<file path="config.mk">
export PLATFORM = ihp-sg13g2
export DESIGN_NAME = level_sequencer_flat
export DESIGN_NICKNAME = d
export VERILOG_FILES = /design/src/rtl/level_sequencer_if.sv /design/src/rtl/level_sequencer.sv /design/src/flat_wrapper.sv
export SDC_FILE = /design/constraint.sdc
export NUM_CORES = 1
export LEC_CHECK = 0
export ABC_AREA = 1
export BUFFER_PORTS_ARGS = -buffer_cell sg13g2_buf_4
export CORE_UTILIZATION = 40
export CTS_CLUSTER_DIAMETER = 30
export DETAILED_ROUTE_END_ITERATION = 8
export PLACE_DENSITY = 0.77
export SLEW_MARGIN = 0
export SYNTH_ARGS = -nofsm -noshare
export SYNTH_HDL_FRONTEND = slang
export SYNTH_SLANG_ARGS = --single-unit
</file>
<file path="constraint.sdc">
create_clock -name frame_clk -period 0.9 [get_ports frame_clk]
set_input_delay 0.045 -clock frame_clk [delete_from_list [all_inputs] [get_ports frame_clk]]
set_output_delay 0.045 -clock frame_clk [all_outputs]
set_load 0.02 [all_outputs]
</file>
<file path="src/rtl/level_sequencer_if.sv">
// Game-flow signal bundle for level_sequencer: gameplay status in, state flags,
// respawn pulse and death counter out.
interface level_sequencer_if;
  logic [7:0]  keycode [6];
  logic        player_hit;
  logic        goal_reached;
  logic        coins_done;

  logic        Title_Screen;
  logic        Wait_Before_Level1;
  logic        Wait_Before_Level2;
  logic        Wait_Before_Level3;
  logic        Level1_Active;
  logic        Level2_Active;
  logic        Level3_Active;
  logic        Wait_State1;
  logic        Wait_State2;
  logic        Win_Screen;
  logic        Reset;
  logic [15:0] death_count;

  modport master (
    output keycode, player_hit, goal_reached, coins_done,
    input  Title_Screen, Wait_Before_Level1, Wait_Before_Level2, Wait_Before_Level3,
    input  Level1_Active, Level2_Active, Level3_Active,
    input  Wait_State1, Wait_State2, Win_Screen, Reset, death_count
  );

  modport slave (
    input  keycode, player_hit, goal_reached, coins_done,
    output Title_Screen, Wait_Before_Level1, Wait_Before_Level2, Wait_Before_Level3,
    output Level1_Active, Level2_Active, Level3_Active,
    output Wait_State1, Wait_State2, Win_Screen, Reset, death_count
  );
endinterface

</file>
<file path="src/rtl/level_sequencer.sv">
// Three-level game flow FSM clocked once per video frame.
// Define DEATH_COUNT_EN to build the saturating death counter; otherwise death_count is 0.
module level_sequencer #(
  parameter int WAIT_FRAMES   = 60,
  parameter int BANNER_FRAMES = 120
) (
  input logic               frame_clk,
  input logic               Reset_n,
  level_sequencer_if.slave  bus
);

  typedef enum logic [3:0] {
    TITLE, WBL1, L1, WS1, WBL2, L2, WS2, WBL3, L3, WIN
  } state_t;

  localparam int MAX_FRAMES = (WAIT_FRAMES > BANNER_FRAMES) ? WAIT_FRAMES : BANNER_FRAMES;
  localparam int CNT_W      = (MAX_FRAMES > 1) ? $clog2(MAX_FRAMES) : 1;
  localparam logic [CNT_W-1:0] WAIT_LAST   = CNT_W'(WAIT_FRAMES - 1);
  localparam logic [CNT_W-1:0] BANNER_LAST = CNT_W'(BANNER_FRAMES - 1);

  state_t           state, state_next;
  logic [CNT_W-1:0] cnt, cnt_next;
  logic             start, start_prev, start_rise;
  logic             hit, reset_q;

  always_comb begin
    start = 1'b0;
    for (int i = 0; i < 6; i++)
      if (bus.keycode[i] == 8'h28) start = 1'b1;
  end

  // Leaving TITLE needs a fresh press, so a key held from WIN or through reset is ignored.
  assign start_rise = start & ~start_prev;

  // NOTE: every output of this block gets a default first, so no path can infer a latch.
  always_comb begin
    state_next = state;
    cnt_next   = '0;
    hit        = 1'b0;
    unique case (state)
      TITLE: if (start_rise) state_next = WBL1;
      WBL1:  if (cnt == WAIT_LAST)   state_next = L1;   else cnt_next = cnt + CNT_W'(1);
      WBL2:  if (cnt == WAIT_LAST)   state_next = L2;   else cnt_next = cnt + CNT_W'(1);
      WBL3:  if (cnt == WAIT_LAST)   state_next = L3;   else cnt_next = cnt + CNT_W'(1);
      WS1:   if (cnt == BANNER_LAST) state_next = WBL2; else cnt_next = cnt + CNT_W'(1);
      WS2:   if (cnt == BANNER_LAST) state_next = WBL3; else cnt_next = cnt + CNT_W'(1);
      L1, L2, L3: begin
        // A hit outranks level completion in the same frame.
        if (bus.player_hit) hit = 1'b1;
        else if (bus.goal_reached && bus.coins_done)
          state_next = (state == L1) ? WS1 : (state == L2) ? WS2 : WIN;
      end
      WIN:     if (start) state_next = TITLE;
      default: state_next = TITLE;
    endcase
  end

  // NOTE: sequential state uses non-blocking assignments so all registers update together.
  always_ff @(posedge frame_clk or negedge Reset_n) begin
    if (!Reset_n) begin
      state      <= TITLE;
      cnt        <= '0;
      start_prev <= 1'b1;
      reset_q    <= 1'b0;
    end else begin
      state      <= state_next;
      cnt        <= cnt_next;
      start_prev <= start;
      reset_q    <= hit;
    end
  end

`ifdef DEATH_COUNT_EN
  logic [15:0] death_q;
  logic        clear_deaths;

  assign clear_deaths = (state == TITLE) && start_rise;

  always_ff @(posedge frame_clk or negedge Reset_n) begin
    if (!Reset_n)                           death_q <= '0;
    else if (clear_deaths)                  death_q <= '0;
    else if (hit && death_q != 16'hFFFF)    death_q <= death_q + 16'd1;
  end

  assign bus.death_count = death_q;
`else
  assign bus.death_count = 16'd0;
`endif

  assign bus.Reset              = reset_q;
  assign bus.Title_Screen       = (state == TITLE);
  assign bus.Wait_Before_Level1 = (state == WBL1);
  assign bus.Level1_Active      = (state == L1);
  assign bus.Wait_State1        = (state == WS1);
  assign bus.Wait_Before_Level2 = (state == WBL2);
  assign bus.Level2_Active      = (state == L2);
  assign bus.Wait_State2        = (state == WS2);
  assign bus.Wait_Before_Level3 = (state == WBL3);
  assign bus.Level3_Active      = (state == L3);
  assign bus.Win_Screen         = (state == WIN);

endmodule

</file>
<file path="src/flat_wrapper.sv">
// flat-port wrapper written by rule: the top's interface ports become plain ports
module level_sequencer_flat 
#(
  parameter int WAIT_FRAMES   = 60,
  parameter int BANNER_FRAMES = 120
)
  (frame_clk, Reset_n, bus_keycode, bus_player_hit, bus_goal_reached, bus_coins_done, bus_Title_Screen, bus_Wait_Before_Level1, bus_Wait_Before_Level2, bus_Wait_Before_Level3, bus_Level1_Active, bus_Level2_Active, bus_Level3_Active, bus_Wait_State1, bus_Wait_State2, bus_Win_Screen, bus_Reset, bus_death_count);
  level_sequencer_if bus_i ();
  input logic frame_clk;
  input logic Reset_n;
  input wire logic [$bits(bus_i.keycode)-1:0] bus_keycode;
  input wire logic [$bits(bus_i.player_hit)-1:0] bus_player_hit;
  input wire logic [$bits(bus_i.goal_reached)-1:0] bus_goal_reached;
  input wire logic [$bits(bus_i.coins_done)-1:0] bus_coins_done;
  output wire logic [$bits(bus_i.Title_Screen)-1:0] bus_Title_Screen;
  output wire logic [$bits(bus_i.Wait_Before_Level1)-1:0] bus_Wait_Before_Level1;
  output wire logic [$bits(bus_i.Wait_Before_Level2)-1:0] bus_Wait_Before_Level2;
  output wire logic [$bits(bus_i.Wait_Before_Level3)-1:0] bus_Wait_Before_Level3;
  output wire logic [$bits(bus_i.Level1_Active)-1:0] bus_Level1_Active;
  output wire logic [$bits(bus_i.Level2_Active)-1:0] bus_Level2_Active;
  output wire logic [$bits(bus_i.Level3_Active)-1:0] bus_Level3_Active;
  output wire logic [$bits(bus_i.Wait_State1)-1:0] bus_Wait_State1;
  output wire logic [$bits(bus_i.Wait_State2)-1:0] bus_Wait_State2;
  output wire logic [$bits(bus_i.Win_Screen)-1:0] bus_Win_Screen;
  output wire logic [$bits(bus_i.Reset)-1:0] bus_Reset;
  output wire logic [$bits(bus_i.death_count)-1:0] bus_death_count;
  assign bus_i.keycode = {>>{bus_keycode}};
  assign bus_i.player_hit = bus_player_hit;
  assign bus_i.goal_reached = bus_goal_reached;
  assign bus_i.coins_done = bus_coins_done;
  assign bus_Title_Screen = bus_i.Title_Screen;
  assign bus_Wait_Before_Level1 = bus_i.Wait_Before_Level1;
  assign bus_Wait_Before_Level2 = bus_i.Wait_Before_Level2;
  assign bus_Wait_Before_Level3 = bus_i.Wait_Before_Level3;
  assign bus_Level1_Active = bus_i.Level1_Active;
  assign bus_Level2_Active = bus_i.Level2_Active;
  assign bus_Level3_Active = bus_i.Level3_Active;
  assign bus_Wait_State1 = bus_i.Wait_State1;
  assign bus_Wait_State2 = bus_i.Wait_State2;
  assign bus_Win_Screen = bus_i.Win_Screen;
  assign bus_Reset = bus_i.Reset;
  assign bus_death_count = bus_i.death_count;
  level_sequencer #(.WAIT_FRAMES(WAIT_FRAMES), .BANNER_FRAMES(BANNER_FRAMES)) u_core (.frame_clk(frame_clk), .Reset_n(Reset_n), .bus(bus_i));
endmodule
</file>
Word level (Yosys, flattened, before mapping)
Index checks and enable logic that the tools add are counted.

$add $sub $neg: 1. Eq/ne operators: 26. Mux-type cells: 23. Bitwise gates (word level): 2. Reductions and logical operators: 6.

Operator list (count): $eq A8 B6 Y1 const B (6); $mux W4 (11); $pmux W4 S8 (1); $eq A4 B3 Y1 const B (4); $ne A2 B1 Y1 const B (8); $mux W7 (2); $pmux W7 S2 (1); $reduce_and A9 Y1 (1); $eq A4 B2 Y1 const B (2); $eq A4 B4 Y1 const B (2); $mux W1 (8); $add A7 B1 Y7 const B (1); $eq A7 B6 Y1 const B (1); $eq A7 B7 Y1 const B (1); $reduce_or A3 Y1 (2); $eq A4 B1 Y1 const B (1); $logic_not A4 Y1 (1); $ne A2 B2 Y1 const B (1); $reduce_or A2 Y1 (1); $and A1 B1 Y1 (1); $logic_and A1 B1 Y1 (1); $not A1 Y1 (1).

Flip-flop bits (word level): 13. Output and inout port bits: 27.

Depth between registers and ports, before layout
Gate-level depths: netlist of run 1.

Word-level depth: 10. Depth in mapped cells: 10. Mapped depth without buffers: 10.

Least setup slack after synthesis of run 1
Ideal clock, no wire load.

Path type: register -> register. From: reg u_core.state[0]. To: reg u_core.state[0]. Setup time: 0.120 ns. Arrival time: 0.859 ns. Required time: 0.780 ns. Slack: -0.079 ns. Stages on the path, launching flop included: 10. Clock period less this slack: 0.979 ns. Cell sequence: dfrbpq_1 -> nor2_2 -> nand2_2 -> nand3_1 -> nand2_2 -> nand2_2 -> nor2_2 -> nand2_2 -> nand2_1 -> nand2_1.

Cells in the longest elaborated chain, start to end: 6.

RTL lines: from (decl) (line level_sequencer.sv:21) `state_t state, state_next;`; from (signal assigned) (line level_sequencer.sv:66) `state <= state_next;`; $eq A4 B3 Y1 (line level_sequencer.sv:40, level_sequencer.sv:51); $mux W4 (2 in series) (line level_sequencer.sv:51) `state_next = (state == L1) ? WS1 : (state == L2) ? WS2 : WIN;`; $mux W4 (line level_sequencer.sv:50) `else if (bus.goal_reached && bus.coins_done)`; $mux W4 (line level_sequencer.sv:49) `if (bus.player_hit) hit = 1'b1;`; $pmux W4 S8 (line level_sequencer.sv:40) `unique case (state)`.

Parallel ways exist; a longest one is shown, timed or not. The select of a mux whose other input is x is not followed. A chain may end at the register's enable or synchronous reset.

Final worst setup path of run 1
From: reg u_core.state[1]. To: reg u_core.cnt[4].

Cells in the longest elaborated chain, start to end: 3.

RTL lines: $eq A4 B1 Y1, or another cell as far along (line level_sequencer.sv:40); $reduce_or A3 Y1 (no line) / $reduce_or A2 Y1 (equally long branches); $pmux W7 S2 (*) (line level_sequencer.sv:40); named net u_core.cnt_next[4] (line level_sequencer.sv:22) `logic [CNT_W-1:0] cnt, cnt_next;`; to (signal assigned) (line level_sequencer.sv:67) `cnt <= cnt_next;`; to (decl) (line level_sequencer.sv:22).

The timed path passes the listed nets; every way through them passes the cells marked *.

==> results.toml, run 1 <==
[run_status]
status = "complete, but fails checks"
failed_checks = "negative setup slack"

[critical_path]
endpoint = "u_core.cnt[4]"
reg2reg_slack_ps = -120
startpoint_type = "flop"
r2r-end = "u_core.cnt[4]"
r2r-start = "u_core.state[1]"
ff2ff_path_depth = 10
crit_type = "reg -> reg"
end_kind = "flop"
arrival_ps = 1060
critPathMaxFanout = 5
crit_required_ps = 950
crit_start = "u_core.state[1]"

[synth]
yosysUniqueCellTypes = 19
syn_area_per_cell_um2 = 10.5
synth-seq-cells = 13
synth.area.top_cells = "dfrbpq_1 (32%), nor2_1 (13%), nand2_1 (12%), inv_1 (8.5%), buf_1 (5.9%)"
syn_area_mm2 = 0.00198
yosys_most_used_dff = "dfrbpq_1"
ys_warn_count = 1
synth_most_common_cell = "nor2_1"
postSynthCellCount = 188
synth.top_cells.by_count = "nor2_1 (35), nand2_1 (34), inv_1 (31)"
synth_top_area_cell = "dfrbpq_1"
ys_seq_area_share_pct = 32.1
synth_top_area_share_pct = 32.1

[timing]
drv_fanout = 0
period_share_pct = 113
setup_viol = 12
finalMaxSlewViolations = 0
period_minus_slack_ps = 1020
rsz0062_at_grt = "yes"
max_freq_ghz = 0.983
worst_pin_slew_ps = 136
worst_hold_slack_ps = 21.4
fin_skew_ps = 4.74
worst_slack_ps = -118
finalHoldViolCount = 0
relSlewSlack_pct = 94.6

[clocking]
cts_tree = "built"
cts_buffer_depth = 2
holdBufCountCts = 0
worstSkewPairLatency_ps = 170
clk_pin_slew_worst_paths_ps = 50
cts.sinks = 13
clockRootBuffer = "buf_4"
cts_made_buffers = 3
h-tree-depth = 1

[floorplanning]
io_pins = 80
die_h_um = 105
num_rows = 18
die_width_um = 105
core_area_mm2 = 0.00477
start_util_pct = 41.6
die_area_mm2 = 0.0111
tap_cells = 0

[grt]
grt-ovfl-total = 0
grt_pass1_wl_um = 8260
grt_pass1_vias = 1345
grt_max_degree = 9
grtUsageTotal_pct = 6.88
antenna_found_initial = 0

[route]
via_per_inst = 4.32
drt_first_pass_iters = 4
ant_nets = 0
first_iter_violations = 72
wl_per_cell_um = 17.9
via_count = 1305
drt_wl_total_um = 5400
drc = 0

[pwr]
ir_drop_mv = 7.72
power_density_mw_per_mm2 = 967
p_leak_nw = 108

[cells_and_area]
n_antenna_cell = 0
design_area_mm2 = 0.00345
drive_gt1_share_pct = 39.7
area_delta_synth_final_pct = 73.9
layout.nets = 356
final_util_pct = 72.3

[flow_run]
maxCapViolCount = 0

[placement]
placed_area_mm2 = 0.00320
pre_cts_ws_ps = -101
io_buffer_count = 63
gp_congestion = 0.612
hpwlAfterDp_um = 4630

[min_path]
hold_class = "in -> reg"
holdCritStartpoint = "bus_player_hit"
[what timing repair did]
action                                  4_1_cts  5_1_grt
endpoints found under the setup margin       12       19
setup buffers                                 3        9
pin swaps                                     2        9
gates resized for setup                       5       28
[routing by layer]
metal | vias to the layer above | part of all wire (%) | wire length (um) | global-route usage, %
Metal2 | 521 | 54 | 2930 | 17.0
Metal3 | 16 | 44 | 2390 | 11.2
Metal1 | 768 | - | - | -
Metal4 | 0 | 1.4 | 77 | 0
Metal5 | - | 0 | 0 | 0
[worst max-delay path, cell delays in order (launching register included)]
cell and delay (ps):
dfrbpq_2 230, inv_2 40, nor2_2 70, inv_2 40
o21ai_1 100, buf_2 110, nand2_2 50, nand2_2 50
buf_2 80, inv_4 30, nor3_2 80
[registers in the layout, indices dropped and copies added, names as in the netlist]
name	flops
u_core.bus.Reset	1
u_core.state	4
u_core.cnt	7
u_core.start_prev	1
[how the worst min path moves through the flow]
stage,endpoint,slack (ps),depth (start not counted)
3_3_place_gp,u_core.bus.Reset,210,2
5_1_grt,u_core.bus.Reset,20,2
3_5_place_dp,u_core.bus.Reset,210,2
6_report,u_core.bus.Reset,20,2
4_1_cts,u_core.bus.Reset,20,2
2_1_floorplan,u_core.bus.Reset,140,0
[layout make-up]
cell class | count | area, um^2
clock buffer | 3 | 43.5
clock inverter | 1 | 5.44
fill | 254 | 1320
inverter | 35 | 216
multi-input combinational | 123 | 1080
sequential | 13 | 644
tie | 16 | 116
timing repair buffer | 111 | 1340
[metrics by stage]
step           TNS [ps]  instances  power, mW
2_1_floorplan     -59.5        203       2.05
3_3_place_gp       -532        290       2.78
3_5_place_dp       -656        290       2.79
4_1_cts            -721        297       3.09
5_1_grt           -2030        302       3.60
6_report           -892        302       3.33
[cell usage in the layout (no fill, tap or decap), drive strengths merged]
master	Yosys	layout
nand2b	8	8
nand3b	1	1
nor3	8	8
nand3	11	11
nor2b	2	2
or2	2	2
dfrbpq	13	13
nand2	43	43
nor2	40	40
inv	35	36
o21ai	4	4
buf	16	114
and2	2	2
tielo	1	16
a21oi	2	2
[power by group]
part           switching (mW)  total [mW]  internal [mW]
logic                    1.02        1.96          0.940
clock network           0.120       0.247          0.126
registers               0.105        1.13           1.02
[cell families after synthesis]
family / count (synthesis) / synth area share [%]
AO/OA/AOI/OAI: 6 / 2.75
buffers and inverters: 51 / 15.8
flip-flops: 13 / 32.1
other: 1 / 0.366
AND/OR/NAND/NOR: 117 / 48.9
Power figures use the tool's default switching activity.
==> run 2, diff against run 1 <==
- PLACE_DENSITY: 0.77 -> 0.74
==> results.toml, run 2 (synthesized netlist as in run 1, its figures left out) <==
[timing]
max_freq_ghz = 0.967
rsz0062_at_grt = "yes"
period_share_pct = 115
fin_skew_ps = 3.16
drv_fanout = 0
finalMaxSlewViolations = 0
setup_viol = 11
finalHoldViolCount = 0
relSlewSlack_pct = 93.7
period_minus_slack_ps = 1030
worst_pin_slew_ps = 157
worst_slack_ps = -135

[critical_path]
crit_type = "reg -> reg"
end_kind = "flop"
critPathMaxStageDelay_ps = 230
critPathMaxFanout = 5
crit_top_cell = "nand2_2"
cp_slowest_cell = "dfrbpq_2"
arrival_ps = 1100
crit_required_ps = 960
startpoint_type = "flop"
path_cells = "nor2_2, buf_1, nand2_2, inv_2, nand2b_1, nand2_2, nor2_2, nand2_2, nand2_1, nand2_1"

[run_status]
failed_checks = "negative setup slack"
status = "complete, but fails checks"

[floorplanning]
die_h_um = 105
die_area_mm2 = 0.0111
start_util_pct = 41.6
die_width_um = 105
core_area_mm2 = 0.00477
num_rows = 18
io_pins = 80
tap_cells = 0

[cells_and_area]
most-common-layout-cells = "buf_4 (62), buf_1 (43), nand2_1 (28), nor2_1 (28), inv_1 (26)"
multi_input_comb_area_mm2 = 0.00112
fillers = 240
layout_commonest_cell = "buf_4"
largest_reg_flops = 7
largestRegisters = "u_core.cnt (7), u_core.state (4)"
seqCellArea_um2 = 646
area_delta_synth_final_pct = 75.4
layout.cells.non_filler = 302
n_antenna_cell = 0
layout.nets = 356
drive_gt1_share_pct = 40.1
max_flop_register = "u_core.cnt"

[pwr]
p_leak_nw = 107
ir_drop_mv = 6.58
power_density_mw_per_mm2 = 985

[min_path]
hold_class = "in -> reg"

[clocking]
holdBufCountCts = 0
cts.sinks = 13
clockRootBuffer = "buf_4"
cts_tree = "built"
clk_pin_slew_worst_paths_ps = 50
cts_made_buffers = 3
cts_buffer_depth = 2
h-tree-depth = 1
worstSkewPairLatency_ps = 180

[grt]
grtUsageTotal_pct = 6.88
grt-ovfl-total = 0
grt_pass1_vias = 1348
grt_max_degree = 9
grt_pass1_wl_um = 8380
antenna_found_initial = 0

[placement]
dpl.cell_count = 290
pre_cts_ws_ps = -135
io_buffer_count = 63
gp_congestion = 0.600
hpwlAfterDp_um = 4640

[route]
drc = 0
via_per_inst = 4.42
drt_first_pass_iters = 4
wl_per_cell_um = 18.3
wl_metal3_um = 2490
drt_wl_total_um = 5530
wl_metal4_um = 133
via_count = 1334
ant_nets = 0
wl_metal2_um = 2910
first_iter_violations = 77

[flow_run]
maxCapViolCount = 0
==> run 2: worst paths after layout <==
| kind | from | to | slack (ps) | cells after the start |
|---|---|---|---|---|
| min | bus_player_hit | u_core.bus.Reset | 30 | 2 |
| max reg2reg | u_core.state[1] | u_core.state[1] | -130 | 10 |
| max in group asynchronous | Reset_n | u_core.cnt[4] | 640 | 2 |
| min in group asynchronous | Reset_n | u_core.state[0] | 90 | 1 |
| max | u_core.state[1] | u_core.state[1] | -130 | 10 |
| min reg2reg | u_core.cnt[0] | u_core.cnt[0] | 340 | 2 |
==> run 2: layout make-up <==
| class | count | area share (%) |
|---|---|---|
| Clock buffer | 3 | 1.25 |
| Multi-Input combinational cell | 123 | 32.2 |
| Tie cell | 16 | 3.34 |
| Clock inverter | 1 | 0.157 |
| Timing Repair Buffer | 111 | 38.5 |
| Inverter | 35 | 6.01 |
| Sequential cell | 13 | 18.6 |
==> run 2: metal layers <==
layer	part of all wire, %	vias up	track usage (%)
Metal1	-	763	-
Metal2	53	544	17.0
Metal3	45	27	11.2
Metal4	2.4	0	0
Metal5	0	-	0
==> run 2: repair_timing <==
item,CTS,global route
gates cloned,0,0
resized for setup,12,23
setup endpoints to repair,9,20
pin swaps,7,12
setup buffers,5,5
==> run 2: power by group <==
group	switching, mW	internal, mW
Combinational	1.06	0.978
Clock	0.131	0.127
Sequential	0.103	1.03
Total	1.29	2.13
==> run 2: metrics by stage <==
step	TNS (ps)	power [mW]	hold slack, ps	util, %	area (um^2)
6_report	-793	3.42	25.7	72.9	3470
5_1_grt	-1840	3.67	32.2	72.9	3470
4_1_cts	-444	3.14	32.9	69.8	3330
3_5_place_dp	-570	2.79	221	67.1	3200
3_3_place_gp	-518	2.77	211	67.1	3200
2_1_floorplan	-59.5	2.05	136	-	2100
==> run 2: critical path: cells and delay by family, from the launching register on <==
family | cells | cell delay [ps]
and+or+nand+nor | 8 | 530
DFF | 1 | 230
buffers and inverters | 2 | 160
==> run 3, diff against run 2 <==
- CORE_MARGIN: not set -> 24
- CORE_UTILIZATION: 40 -> 43
- PLACE_DENSITY: 0.74 -> 0.76
- clock period: 0.9 -> 1 ns (I/O delays scaled with it)
==> results.toml, run 3 (synthesized netlist as in run 1, its figures left out) <==
[run_status]
failed_checks = "negative setup slack"
status = "complete, but fails checks"

[placement]
io_buffer_count = 63
pre_cts_ws_ps = -90.5
gp_congestion = 0.603
dpl.cell_count = 271
hpwlAfterDp_um = 5510

[route]
drt_first_pass_iters = 4
via_per_inst = 4.75
wl_per_cell_um = 22.4
drt_wl_total_um = 6620
first_iter_violations = 126
via_count = 1402
ant_nets = 0
drc = 0

[clocking]
worstSkewPairLatency_ps = 180
cts_tree = "built"
cts.sinks = 13
holdBufCountCts = 0
h-tree-depth = 1
clockRootBuffer = "buf_2"
cts_buffer_depth = 2
clk_pin_slew_worst_paths_ps = 90
cts_made_buffers = 3

[timing]
max_freq_ghz = 0.917
fin_skew_ps = 8.18
worst_hold_slack_ps = 14.5
worst_slack_ps = -90.6
worst_pin_slew_ps = 196
finalHoldViolCount = 0
setup_viol = 8
rsz0062_at_grt = "yes"
period_minus_slack_ps = 1090
relSlewSlack_pct = 92.2
drv_fanout = 0
period_share_pct = 109
tns_ps = -418
finalMaxSlewViolations = 0

[pwr]
p_sw_mw = 1.24
swShare_pct = 40.9
power_density_mw_per_mm2 = 906
p_leak_nw = 89.2
ir_drop_mv = 4.69
pwr-share-comb_pct = 60.4
power_frac_seq_pct = 33.7
p_int_mw = 1.78
clkPwrFrac_pct = 5.9
finalPower_mw = 3.02

[cells_and_area]
layout_commonest_cell = "buf_4"
layout.nets = 349
largest_reg_flops = 7
max_flop_register = "u_core.cnt"
area_delta_synth_final_pct = 68.3
most-common-layout-cells = "buf_4 (64), buf_1 (38), nor2_1 (30)"
largestRegisters = "u_core.cnt (7), u_core.state (4)"
drive_gt1_share_pct = 39.7
layout.cells.non_filler = 295
n_antenna_cell = 0

[min_path]
holdCritStartpoint = "bus_player_hit"
hold_class = "in -> reg"

[critical_path]
crit_type = "reg -> reg"
crit_top_cell = "nand2_2"
critPathMaxStageDelay_ps = 240
path_buf_inv = 2
startpoint_type = "flop"
cp_top_family = "simple AND/OR/NAND/NOR gates"
critPathMaxFanout = 5
path_cells = "nand2_2, inv_4, nand2_2, nand3_1, nand2_2, nand2_2, nor2_2, buf_1, nand3_1, nand2_1"
arrival_ps = 1160
end_kind = "flop"
cp_slowest_cell = "dfrbpq_2"
r2r-start = "u_core.state[0]"
crit_required_ps = 1070
crit_start = "u_core.state[0]"

[grt]
antenna_found_initial = 0
grt_pass1_vias = 1361
grt_max_degree = 9
grt-ovfl-total = 0
grt_use_metal4_pct = 0
grt-busiest-layer = "Metal2"
grt_pass1_wl_um = 9630
grtUsageTotal_pct = 6.43
grt_use_metal3_pct = 9.34
metal2_usage_pct = 17.3

[floorplanning]
die_width_um = 116
die_h_um = 116
core_area_mm2 = 0.00435
io_pins = 80
start_util_pct = 45.6
tap_cells = 0
die_area_mm2 = 0.0134
num_rows = 17

[flow_run]
maxCapViolCount = 0
==> run 3: changes by cell type in the layout (fill, tap and decap cells not counted), sizes merged <==
cell / before / now
buf: 114 / 107
==> run 3: routing by layer <==
layer / up-vias / routed length (um)
Metal1: 748 / -
Metal2: 618 / 3660
Metal3: 36 / 2760
Metal4: 0 / 210
Metal5: - / 0
==> run 3: area by class of cell <==
type	instances	area [um^2]
clock inverters	1	5.44
tie cells	16	116
repair buffers	104	1220
inverters	35	209
clock buffers	3	27.2
fillers	212	1010
flip-flops and latches	13	650
multi-input cells	123	1100
==> run 3: power groups by stage <==
stage	logic, mW	clock network, mW	registers [mW]
4_1_cts	1.54	0.183	1.01
2_1_floorplan	0.821	0	1.01
6_report	1.83	0.179	1.02
3_3_place_gp	1.39	0	0.997
3_5_place_dp	1.42	0	1.01
5_1_grt	1.99	0.201	1.02
==> run 3: through the flow <==
stage	util (%)	area [um^2]
2_1_floorplan	-	2090
3_3_place_gp	70.0	3040
3_5_place_dp	70.0	3040
4_1_cts	73.1	3180
5_1_grt	76.7	3330
6_report	76.7	3330
==> run 3: worst reg2reg max path, stage by stage, from the launching register on <==
cell and delay (ps):
dfrbpq_2 240, nand2_2 60, inv_4 40, nand2_2 30
nand3_1 130, nand2_2 60, nand2_2 70, nor2_2 120
buf_1 100, nand3_1 80, nand2_1 50
==> run 3: path summary, 6_finish.rpt <==
kind	end	slack, ps	cells past startpoint
max	u_core.state[1]	-90	10
min	u_core.bus.Reset	10	2
max in group asynchronous	u_core.start_prev	650	2
max reg2reg	u_core.state[1]	-90	10
min reg2reg	u_core.cnt[5]	350	2
min in group asynchronous	u_core.cnt[1]	80	1
==> run 3: repair_timing <==
action | 4_1_cts | 5_1_grt
gates resized for setup | 9 | 22
cloned | 0 | 0
pin swaps | 9 | 16
endpoints found under the hold margin | 0 | 0
setup buffers | 10 | 10
endpoints found under the setup margin | 9 | 12
